[src/rtl/dm_line_fill_if.sv]
// ============================================================================
// Module   : dm_line_fill_if
// Purpose  : CPU load/store port plus data-memory burst bus for dm_line_fill.
// Revision : 1.0
// ============================================================================
`default_nettype none

interface dm_line_fill_if #(
    parameter int DATA_SIZE    = 32,
    parameter int MEM_SIZE_BIT = 12
);
    logic                    cpu_req;
    logic                    cpu_we;
    logic [MEM_SIZE_BIT-1:0] cpu_addr;
    logic [DATA_SIZE-1:0]    cpu_wdata;
    logic [DATA_SIZE-1:0]    cpu_rdata;
    logic                    cpu_ready;
    logic                    DM_enable;
    logic                    DM_read;
    logic                    DM_write;
    logic [MEM_SIZE_BIT-1:0] DM_address;
    logic [DATA_SIZE-1:0]    DM_in;
    logic [DATA_SIZE-1:0]    DM_out;
    logic                    DM_ack;

    // master: the line-fill controller (it masters the memory bus)
    modport master (
        input  cpu_req, cpu_we, cpu_addr, cpu_wdata, DM_out, DM_ack,
        output cpu_rdata, cpu_ready, DM_enable, DM_read, DM_write, DM_address, DM_in
    );

    // slave: the CPU and memory environment around the controller
    modport slave (
        output cpu_req, cpu_we, cpu_addr, cpu_wdata, DM_out, DM_ack,
        input  cpu_rdata, cpu_ready, DM_enable, DM_read, DM_write, DM_address, DM_in
    );
endinterface

`default_nettype wire

[src/rtl/dm_line_fill.sv]
// ============================================================================
// Module   : dm_line_fill
// Purpose  : One-line (16 x 32-bit) read buffer with burst refill and
//            write-through, no-write-allocate stores. Optional macro
//            EARLY_RESTART_EN answers a load as soon as its word arrives.
// Revision : 1.0
// ============================================================================
`default_nettype none

module dm_line_fill #(
    parameter int DATA_SIZE    = 32,
    parameter int MEM_SIZE_BIT = 12,
    parameter int LINE_WORDS   = 16,
    parameter int WAIT_STATE   = 2
) (
    input  logic            clock,
    input  logic            reset,
    dm_line_fill_if.master  bus
);

    localparam int c_OFF_W    = $clog2(LINE_WORDS);
    localparam int c_LINE_LSB = 2 + c_OFF_W;
    localparam int c_TAG_W    = MEM_SIZE_BIT - c_LINE_LSB;
    localparam int c_RET_W    = (WAIT_STATE > 0) ? $clog2(WAIT_STATE + 1) : 1;
    localparam logic [c_OFF_W-1:0] c_LAST = c_OFF_W'(LINE_WORDS - 1);

    typedef enum logic [2:0] {
        S_IDLE = 3'd0,
        S_REQ  = 3'd1,
        S_WAIT = 3'd2,
        S_FILL = 3'd3,
        S_RESP = 3'd4
    } state_t;

    state_t               r_state;
    logic [DATA_SIZE-1:0] r_buf [LINE_WORDS];
    logic                 r_valid;
    logic [c_TAG_W-1:0]   r_tag;
    logic [c_OFF_W-1:0]   r_off;
    logic [c_OFF_W-1:0]   r_cnt;
    logic [c_RET_W-1:0]   r_wr_retire;

    logic [c_OFF_W-1:0]   w_off;
    logic [c_TAG_W-1:0]   w_tag;
    logic                 w_hit;
    logic                 w_accept;
    logic                 w_unused;

    assign w_off    = bus.cpu_addr[c_LINE_LSB-1:2];
    assign w_tag    = bus.cpu_addr[MEM_SIZE_BIT-1:c_LINE_LSB];
    assign w_hit    = r_valid && (r_tag == w_tag);
    // The cycle showing cpu_ready still sees the old request; ignore it.
    assign w_accept = bus.cpu_req && !bus.cpu_ready;
    assign w_unused = &{1'b0, bus.cpu_addr[1:0]};

    always_ff @(posedge clock) begin
        if (reset) begin
            r_state        <= S_IDLE;
            r_valid        <= 1'b0;
            r_tag          <= '0;
            r_off          <= '0;
            r_cnt          <= '0;
            r_wr_retire    <= '0;
            bus.cpu_rdata  <= '0;
            bus.cpu_ready  <= 1'b0;
            bus.DM_enable  <= 1'b0;
            bus.DM_read    <= 1'b0;
            bus.DM_write   <= 1'b0;
            bus.DM_address <= '0;
            bus.DM_in      <= '0;
        end else begin
            bus.cpu_ready  <= 1'b0;
            bus.DM_enable  <= 1'b0;
            bus.DM_read    <= 1'b0;
            bus.DM_write   <= 1'b0;
            bus.DM_address <= '0;
            bus.DM_in      <= '0;
            if (r_wr_retire != '0) begin
                r_wr_retire <= r_wr_retire - 1'b1;
            end

            case (r_state)
                S_IDLE: begin
                    if (w_accept) begin
                        if (bus.cpu_we) begin
                            bus.DM_enable  <= 1'b1;
                            bus.DM_write   <= 1'b1;
                            bus.DM_address <= {bus.cpu_addr[MEM_SIZE_BIT-1:2], 2'b00};
                            bus.DM_in      <= bus.cpu_wdata;
                            bus.cpu_ready  <= 1'b1;
                            r_wr_retire    <= c_RET_W'(WAIT_STATE);
                            if (w_hit) begin
                                r_buf[w_off] <= bus.cpu_wdata;
                            end
                        end else if (w_hit) begin
                            bus.cpu_rdata <= r_buf[w_off];
                            bus.cpu_ready <= 1'b1;
                        end else if (!bus.DM_ack && (r_wr_retire == '0)) begin
                            // Refill waits for any stale burst to drain and for
                            // earlier stores to retire so the line sees them.
                            r_tag   <= w_tag;
                            r_off   <= w_off;
                            r_state <= S_REQ;
                        end
                    end
                end

                S_REQ: begin
                    bus.DM_enable  <= 1'b1;
                    bus.DM_read    <= 1'b1;
                    bus.DM_address <= {r_tag, {c_LINE_LSB{1'b0}}};
                    r_valid        <= 1'b0;
                    r_cnt          <= '0;
                    r_state        <= S_WAIT;
                end

                // r_cnt is zero in WAIT, so the first acked word lands in slot 0.
                S_WAIT, S_FILL: begin
                    if (bus.DM_ack) begin
                        r_buf[r_cnt] <= bus.DM_out;
                        r_cnt        <= r_cnt + 1'b1;
                        r_state      <= S_FILL;
`ifdef EARLY_RESTART_EN
                        if (r_cnt == r_off) begin
                            bus.cpu_rdata <= bus.DM_out;
                            bus.cpu_ready <= 1'b1;
                        end
`endif
                        if (r_cnt == c_LAST) begin
                            r_valid <= 1'b1;
`ifdef EARLY_RESTART_EN
                            r_state <= S_IDLE;
`else
                            r_state <= S_RESP;
`endif
                        end
                    end
                end

                S_RESP: begin
                    bus.cpu_rdata <= r_buf[r_off];
                    bus.cpu_ready <= 1'b1;
                    r_state       <= S_IDLE;
                end

                default: r_state <= S_IDLE;
            endcase
        end
    end

endmodule

`default_nettype wire

[src/flat_wrapper.sv]
// flat-port wrapper written by rule: the top's interface ports become plain ports
module dm_line_fill_flat 
#(
    parameter int DATA_SIZE    = 32,
    parameter int MEM_SIZE_BIT = 12,
    parameter int LINE_WORDS   = 16,
    parameter int WAIT_STATE   = 2
)
  (clock, reset, bus_cpu_req, bus_cpu_we, bus_cpu_addr, bus_cpu_wdata, bus_DM_out, bus_DM_ack, bus_cpu_rdata, bus_cpu_ready, bus_DM_enable, bus_DM_read, bus_DM_write, bus_DM_address, bus_DM_in);
  dm_line_fill_if #(.DATA_SIZE(DATA_SIZE), .MEM_SIZE_BIT(MEM_SIZE_BIT)) bus_i ();
  input  logic clock;
  input  logic reset;
  input wire logic [$bits(bus_i.cpu_req)-1:0] bus_cpu_req;
  input wire logic [$bits(bus_i.cpu_we)-1:0] bus_cpu_we;
  input wire logic [$bits(bus_i.cpu_addr)-1:0] bus_cpu_addr;
  input wire logic [$bits(bus_i.cpu_wdata)-1:0] bus_cpu_wdata;
  input wire logic [$bits(bus_i.DM_out)-1:0] bus_DM_out;
  input wire logic [$bits(bus_i.DM_ack)-1:0] bus_DM_ack;
  output wire logic [$bits(bus_i.cpu_rdata)-1:0] bus_cpu_rdata;
  output wire logic [$bits(bus_i.cpu_ready)-1:0] bus_cpu_ready;
  output wire logic [$bits(bus_i.DM_enable)-1:0] bus_DM_enable;
  output wire logic [$bits(bus_i.DM_read)-1:0] bus_DM_read;
  output wire logic [$bits(bus_i.DM_write)-1:0] bus_DM_write;
  output wire logic [$bits(bus_i.DM_address)-1:0] bus_DM_address;
  output wire logic [$bits(bus_i.DM_in)-1:0] bus_DM_in;
  assign bus_i.cpu_req = bus_cpu_req;
  assign bus_i.cpu_we = bus_cpu_we;
  assign bus_i.cpu_addr = bus_cpu_addr;
  assign bus_i.cpu_wdata = bus_cpu_wdata;
  assign bus_i.DM_out = bus_DM_out;
  assign bus_i.DM_ack = bus_DM_ack;
  assign bus_cpu_rdata = bus_i.cpu_rdata;
  assign bus_cpu_ready = bus_i.cpu_ready;
  assign bus_DM_enable = bus_i.DM_enable;
  assign bus_DM_read = bus_i.DM_read;
  assign bus_DM_write = bus_i.DM_write;
  assign bus_DM_address = bus_i.DM_address;
  assign bus_DM_in = bus_i.DM_in;
  dm_line_fill #(.DATA_SIZE(DATA_SIZE), .MEM_SIZE_BIT(MEM_SIZE_BIT), .LINE_WORDS(LINE_WORDS), .WAIT_STATE(WAIT_STATE)) u_core (.clock(clock), .reset(reset), .bus(bus_i));
endmodule
[config.mk]
export PLATFORM = asap7
export DESIGN_NAME = dm_line_fill_flat
export DESIGN_NICKNAME = d
export VERILOG_FILES = /design/src/rtl/dm_line_fill_if.sv /design/src/rtl/dm_line_fill.sv /design/src/flat_wrapper.sv
export SDC_FILE = /design/constraint.sdc
export NUM_CORES = 1
export LEC_CHECK = 0
export BUFFER_PORTS_ARGS = -buffer_cell BUFx3_ASAP7_75t_R
export CAP_MARGIN = 40
export CORE_MARGIN = 1.2
export CORE_UTILIZATION = 49
export CORNER = BC
export CTS_CLUSTER_DIAMETER = 10
export DETAILED_ROUTE_END_ITERATION = 16
export PLACE_DENSITY = 0.68
export SETUP_SLACK_MARGIN = 15.0
export SLEW_MARGIN = 40
export SYNTH_ARGS = -nofsm -noshare
export SYNTH_HDL_FRONTEND = slang
export SYNTH_SLANG_ARGS = --single-unit
export TNS_END_PERCENT = 1
[constraint.sdc]
# times in ps, capacitances in fF
create_clock -name clock -period 350 [get_ports clock]
set_clock_uncertainty 5 [all_clocks]
set_input_delay 70 -clock clock [delete_from_list [all_inputs] [get_ports clock]]
set_output_delay 70 -clock clock [all_outputs]
set_load 1 [all_outputs]
==> qor.yml, run 1 <==
fillers: 5241
die-area_mm2: 0.001180
rr_startpoint: "u_core.r_state[1]$_SDFFE_PP0P_"
cts_root_buf: "BUFx8"
critPathArrivalTime_ps: 353
yosys.area_share.xor_xnor_pct: 0.1982
mostFrequentLayoutCells: "875 x NAND2x1, 612 x DFFHQNx1, 590 x OA21x2"
grt_max_degree: 115
wl_um: 12740
area_growth_pct: 3.918
core_mm2: 0.001006
syn_area_per_cell_um2: 0.1232
min_period_ps: 294.0
cp-start-kind: "flip-flop"
start_util_pct: 49.69
first_pass_iters: 4
crit_fanout: 13
worstRegToRegCells: 7
synthCells: 4059
cap_viol_max_count: 0
final_common_cell: "NAND2x1"
num_rows: 117
critPathBufInv: 1
cts.htree.levels: 2
critPathRequiredTime_ps: 409
vias: 36840
maxSlewViolCount: 0
synth_compound_area_share_pct: 29.57
wl_per_cell_um: 2.896
numCtsBuffers: 35
ys.warnings.count: 1
whs_path_depth: 2
crit_path_max_incr_delay_ps: 58
slew_headroom_pct: 36.80
ys_seq_elements: 614
yosysUniqueCellTypes: 37
hpwl_um: 7996
cts_buffer_depth: 3
die_width_um: 34.35
tightest_slew_ps: 202.3
rsz0062_at_grt: "no"
irDropWorstVdd_uv: 7516
crit_chain: "AND4x2, NAND3x1, OR5x1, AO21x2, BUFx3, NAND2x1, OA21x2"
min-delay-start: "bus_cpu_addr[10]"
p_leak_nw: 371.6
cp-end-kind: "flip-flop"
stdcell_area_um2: 519.7
dieHeight_um: 34.35
synth_top_area_share_pct: 35.80
yosysTopAreaCell: "DFFHQNx1"
synthSimpleGateAreaFrac_pct: 24.05
clock-sinks: 614
synth_comb_area_leader: "compound AO/OA/AOI/OAI gates"
regToRegSetupSlack_ps: 56
tns_ps: 0
dpl-instance-area_um2: 502.4
ant_nets: 0
grt_pass1_vias: 31010
clock.fmax_mhz: 3402
status: "complete, no violations"
layout-drive-gt1-share_pct: 40.51
grt_overflow: 0
critical_path_class: "reg2reg"
clk_pin_slew_ps: 17
setup_viol: 0
route.detailed.drc: 0
first_iter_violations: 1017
portBuffers: 156
tritoncts: "built"
grtUsageTotal_pct: 12.42
clock_latency_ps: 75
vias_per_cell: 8.377
cp_top_family: "simple AND/OR/NAND/NOR gates"
synthTopCellsByArea: "DFFHQNx1 36%, NAND2x1 15%, OA21x2 12%, OA211x2 7.1%, AND2x2 4.9%"
antenna_cells: 0
synth_adder_area_share_pct: 0
syn_area_um2: 500.1
grt_pass1_wl_um: 18440
critPathSlowestCell: "DFFHQNx1"
period_share_pct: 83.99
io-pin-count: 161
cellPowerDensity_mw_per_mm2: 15760
finalHoldViolations: 0
finalWeightedCongestion: 0.5685
min_to: "u_core.r_tag[4]$_SDFFE_PP0P_"
fin_nets: 4161
hp-class: "in2reg"
yosysSeqAreaShare_pct: 35.80
r2r_end: "u_core.r_buf[14][22]$_DFFE_PP_"
## cell type report
class / count / area [um^2] / area share, %
Clock buffer: 55 / 13.34 / 2.567
Clock inverter: 7 / 1.166 / 0.2244
Tie cell: 2 / 0.08748 / 0.01683
Sequential cell: 614 / 179.1 / 34.46
Inverter: 352 / 15.51 / 2.985
Tap cell: 293 / 8.544 / 1.644
Timing Repair Buffer: 337 / 32.72 / 6.295
Multi-Input combinational cell: 2738 / 269.2 / 51.81
## logic make-up after synthesis
family	Yosys count
and+or+nand+nor	1367
AOI/OAI and AO/OA	1365
buffers and inverters	706
DFF	614
xor gates and xnor gates	6
other	1
## Yosys cell counts
cell type and number:
INVx4 1, AOI21x1 38, AOI221x1 3, OAI21x1 14, NAND3x1 1, AND3x1 50
OR2x2 17, AND4x1 4, AO22x1 68, OA21x2 590, AO221x1 22, XNOR2x1 2
OA33x2 20, BUFx3 52, OR3x1 80, AND4x2 1, NOR2x1 35, OR5x1 9
OR4x1 17, INVx1 351, AND2x2 278, BUFx12f 44, AO211x2 14, AO21x1 260
AO22x2 8, NAND2x1 875, XNOR2x2 4, TIELOx1 1, BUFx6f 21, AOI22x1 1
DFFHQNx1 614, AOI211x1 2, BUFx4 1, BUFx2 236, OA211x2 306, AO32x1 7
AO33x2 12
## worst register-to-register path: cells and delay by family (launching register included)
| family | cells | stage delay [ps] |
|---|---|---|
| and+or+nand+nor | 4 | 122 |
| buffers and inverters | 1 | 42 |
| DFF | 1 | 58 |
| AOI/OAI and AO/OA | 2 | 55 |
## through the flow
stage / hold WS (ps) / power, mW / setup slack (ps) / util [%] / cells
2_1_floorplan: 38.81 / 5.922 / 77.40 / - / 4060
3_3_place_gp: 39.82 / 6.186 / 26.75 / 49.89 / 4300
3_5_place_dp: 39.90 / 6.200 / 25.93 / 49.92 / 4301
4_1_cts: 0.8068 / 8.181 / 60.23 / 51.60 / 4396
5_1_grt: 5.745 / 8.381 / 50.06 / 51.64 / 4398
6_report: 10.75 / 8.191 / 56.03 / 51.64 / 4398
## flip-flops by register name (all words and copies together) (netlist names), 3 cells and up, named ones only
name and flops:
u_core.r_buf 512, u_core.bus.DM_in 32, u_core.bus.cpu_rdata 32, u_core.bus.DM_address 10, u_core.r_tag 6, u_core.r_cnt 4
u_core.r_off 4, u_core.r_state 3
## where the power goes
part	switching [mW]	leakage, nW	internal (mW)
Sequential	0.376	83.3	3.28
Clock	0.984	13.6	1.07
Combinational	1.02	275	1.46
Total	2.38	372	5.81
## metal layers
layer | routed length (um) | vias up | track usage (%)
M1 | - | 13660 | -
M2 | 4859 | 20550 | 30.34
M3 | 6223 | 2382 | 25.85
M4 | 1363 | 254 | 2.128
M5 | 289 | 4 | 1.854
M6 | 0 | 2 | 0
M7 | 0 | - | 0
## timing repair
item	CTS	global route
hold buffers	33	1
setup buffers	0	0
resized for setup	0	0
endpoints found under the hold margin	33	1
## worst max-delay path by stage
stage                     depth (start not counted)                           start                              to
after floorplan                                   9                           reset    u_core.r_buf[9][8]$_DFFE_PP_
after global placement                            8                 bus_cpu_addr[6]   u_core.r_buf[14][7]$_DFFE_PP_
after detailed placement                          8                 bus_cpu_addr[6]  u_core.r_buf[14][22]$_DFFE_PP_
after CTS                                         7    u_core.r_tag[0]$_SDFFE_PP0P_  u_core.r_buf[14][22]$_DFFE_PP_
after global routing                              7    u_core.r_tag[0]$_SDFFE_PP0P_  u_core.r_buf[14][22]$_DFFE_PP_
final                                             7  u_core.r_state[1]$_SDFFE_PP0P_  u_core.r_buf[14][22]$_DFFE_PP_
No activity file was read; power rests on OpenSTA's default activity.
==> inputs of run 2 (changes only) <==
Settings changed: ABC_AREA from default to 1.
Clock period 350 ps to 310 ps, I/O delays scaled along.
==> run 2 against run 1 <==
The flow now finishes with violations (setup timing). First-iteration DRC count down 43%. Final area up 34%. Non-clock buffer count up 219. Sequential share of layout area down 8.7 points. Sequential cell count unchanged. Sequential power up 1%. Utilization up 1.3 points. Clock-buffer cell count unchanged.
==> qor.yml, run 2 <==
status: "finished, violations left"
violations: "setup timing"
first_pass_iters: 5  # +1
pwr-share-clk_pct: 29.3  # +4.3 points
dieHeight_um: 38.78  # +13%
period_share_pct: 100.2  # +16 points
critPathRequiredTime_ps: 368  # -40 ps
clock.fmax_mhz: 3220  # -5.3%
slew_headroom_pct: 48.51  # +12 points
p_int_mw: 5.706  # -1.8%
die-area_mm2: 0.001504  # +27%
setup_viol: 2  # +2
cts.htree.levels: 2  # unchanged
power.share.switching_pct: 32.62  # +3.5 points
r2r_end: "u_core.r_buf[7][16]$_DFFE_PP_"
min_to: "u_core.r_tag[1]$_SDFFE_PP0P_"
syn_area_per_cell_um2: 0.1188  # -3.6%
maxSlewViolCount: 0  # unchanged
syn_area_um2: 648.5  # +30%
yosysTopAreaCell: "DFFHQNx1"
worstRegToRegCells: 12  # +5
hpwl_um: 10520  # +32%
vias_per_cell: 8.045  # -4.0%
clock-sinks: 614  # unchanged
cp-end-kind: "flip-flop"
irDropWorstVdd_uv: 5103  # -32%
critPathArrivalTime_ps: 369  # +16 ps
cts_root_buf: "BUFx8"
timing.hold.ws_ps: 9.324  # -1.422 ps
largest_register: "u_core.r_buf"
reg.largest.list: "u_core.r_buf (512), u_core.bus.DM_in (32), u_core.bus.cpu_rdata (32)"
crit_fanout: 30  # +17
cellPowerDensity_mw_per_mm2: 12190  # -23%
synthTopCellsByArea: "DFFHQNx1 28%, AOI21x1 16%, NOR3x1 13%, NOR2x1 12%, AO21x1 5.2%"
num_rows: 134  # +15%
grt_pass1_vias: 42670  # +38%
regToRegSetupSlack_ps: -0.6  # -57 ps
grtUsageTotal_pct: 13.08  # +0.65 points
numCtsBuffers: 37  # +5.7%
yosysUniqueCellTypes: 32  # -14%
cp-start-kind: "flip-flop"
grt_pass1_wl_um: 24880  # +35%
p_switching_mw: 2.763  # +16%
ys.flop_type: "DFFHQNx1"
tritoncts: "built"
p_leak_nw: 439.8  # +18%
clk_pin_slew_ps: 15  # about the same
portBuffers: 156  # unchanged
antenna_cells: 0  # unchanged
mostFrequentLayoutCells: "895 x AOI21x1, 858 x NOR2x1, 628 x INVx1"
ys_async_sr_fraction_pct: 0  # unchanged
wl_um: 16830  # +32%
route.detailed.drc: 0  # unchanged
yosysSeqAreaShare_pct: 27.61  # -8.2 points
combPwrFrac_pct: 26.9  # -3.4 points
whs_path_depth: 4  # +2
layout-drive-gt1-share_pct: 17.91  # -23 points
synth.most_common_cell: "AOI21x1"
ys_seq_elements: 614  # unchanged
grt_max_degree: 127  # +10%
start_util_pct: 49.39  # -0.30 points
area_growth_pct: 7.138
rsz0062_at_grt: "yes"
cts_buffer_depth: 3  # unchanged
min-delay-start: "bus_cpu_addr[7]"
synth_common_cells: "895 x AOI21x1, 860 x NOR2x1, 638 x INVx1, 614 x DFFHQNx1, 514 x NOR3x1"
tightest_slew_ps: 164.8  # -37.50 ps
synthCells: 5459  # +34%
ys.warnings.count: 1  # unchanged
vias: 47300  # +28%
fin_nets: 5601  # +35%
setup_ws_ps: -0.5606  # -56.59 ps
rr_startpoint: "u_core.r_state[2]$_SDFFE_PP0P_"
finalHoldViolations: 0  # unchanged
synth_top_area_share_pct: 27.61  # -8.2 points
hp-class: "in2reg"
final_common_cell: "AOI21x1"
core_mm2: 0.001313  # +30%
p_seq_share_pct: 43.8  # -0.9 points
min_period_ps: 310.6  # +16.59 ps
finalWeightedCongestion: 0.5740  # +0.97%
cap_viol_max_count: 0  # unchanged
critical_path_class: "reg2reg"
wl_per_cell_um: 2.863  # -1.1%
fillers: 6781  # +29%
grt_overflow: 0  # unchanged
dp_slack_ps: 3.079  # -22.85 ps
first_iter_violations: 575  # -43%
die_width_um: 38.78  # +13%
ant_nets: 0  # unchanged
clock_latency_ps: 75  # about the same
largest_reg_flops: 512  # unchanged
io-pin-count: 161  # unchanged
[run 2: per-layer routing]
metal | track usage, % | up-vias | wire length (um)
M7 | 0 | - | 0
M6 | 0 | 0 | 0
M5 | 2.176 | 0 | 407
M4 | 1.793 | 266 | 1819
M3 | 28.64 | 2932 | 8687
M2 | 30.30 | 26380 | 5919
M1 | - | 17730 | -
[run 2: repair_timing]
item                                    4_1_cts  5_1_grt
endpoints found under the hold margin        39        0
resized for setup                             0       21
pin swaps                                     0        7
cloned                                        0        4
endpoints found under the setup margin       20      396
hold buffers                                 71        0
setup buffers                                 1       14
[run 2: power by group through the flow]
stage	Clock, mW	Combinational [mW]	Sequential [mW]
global placement	0	2.20	3.81
global route	2.57	2.37	3.72
CTS	2.49	2.24	3.72
detailed placement	0	2.22	3.82
floorplan	0	1.90	3.79
finish	2.48	2.27	3.71
[run 2: stage by stage]
step           instances  TNS (ps)  util (%)  power [mW]  area, um^2
2_1_floorplan       5460         0         -       5.688       648.5
3_3_place_gp        5726         0     51.01       6.013       669.6
3_5_place_dp        5726         0     51.01       6.032       669.6
4_1_cts             5860         0     52.61       8.444       690.7
5_1_grt             5879    -34.04     52.92       8.661       694.8
6_report            5879   -0.8691     52.92       8.469       694.8
[run 2: cells by family (layout without fill, tap and decap cells)]
family	after synthesis	count (layout)	share of synthesized area, %
other cells	1	2	0.006745
buf+inv	1177	1260	11.01
simple gates	1889	1889	31.39
compound gates	1769	1769	29.77
flops	614	614	27.61
xor+xnor	9	9	0.2226
[run 2: worst max path at each step]
| stage | from | end | slack, ps |
|---|---|---|---|
| 2_1_floorplan | reset | u_core.r_buf[2][28]$_DFFE_PP_ | 32 |
| 6_report | u_core.r_state[2]$_SDFFE_PP0P_ | u_core.r_buf[7][16]$_DFFE_PP_ | -0.6 |
| 3_5_place_dp | bus_DM_ack | u_core.r_buf[12][27]$_DFFE_PP_ | 3 |
| 5_1_grt | u_core.r_state[2]$_SDFFE_PP0P_ | u_core.r_buf[7][16]$_DFFE_PP_ | -5 |
| 3_3_place_gp | bus_DM_ack | u_core.r_buf[11][21]$_DFFE_PP_ | 7 |
| 4_1_cts | u_core.r_state[2]$_SDFFE_PP0P_ | u_core.r_buf[12][27]$_DFFE_PP_ | 15 |
[run 2: critical path: stages (launching register included)]
cell	delay, ps
DFFHQNx1	41
INVx2	12
NOR2x2	13
NAND2x2	17
NOR2x2	18
NOR2x1	12
AOI21x1	13
BUFx3	21
NAND2x2	14
BUFx24	23
BUFx12f	31
NOR3x1	14
NOR2x1	9
[run 2: cell type report]
type                       instances  area [um^2]  share of cell area, %
inverter                         642        28.45                  4.094
tie                                2      0.08748                0.01259
clock buffer                      55        14.43                  2.078
clock inverter                     7        1.385                 0.1994
multi-input combinational       3667        399.3                  57.47
timing repair buffer             556        62.23                  8.956
tap                              336        9.798                  1.410
sequential                       614        179.1                  25.78
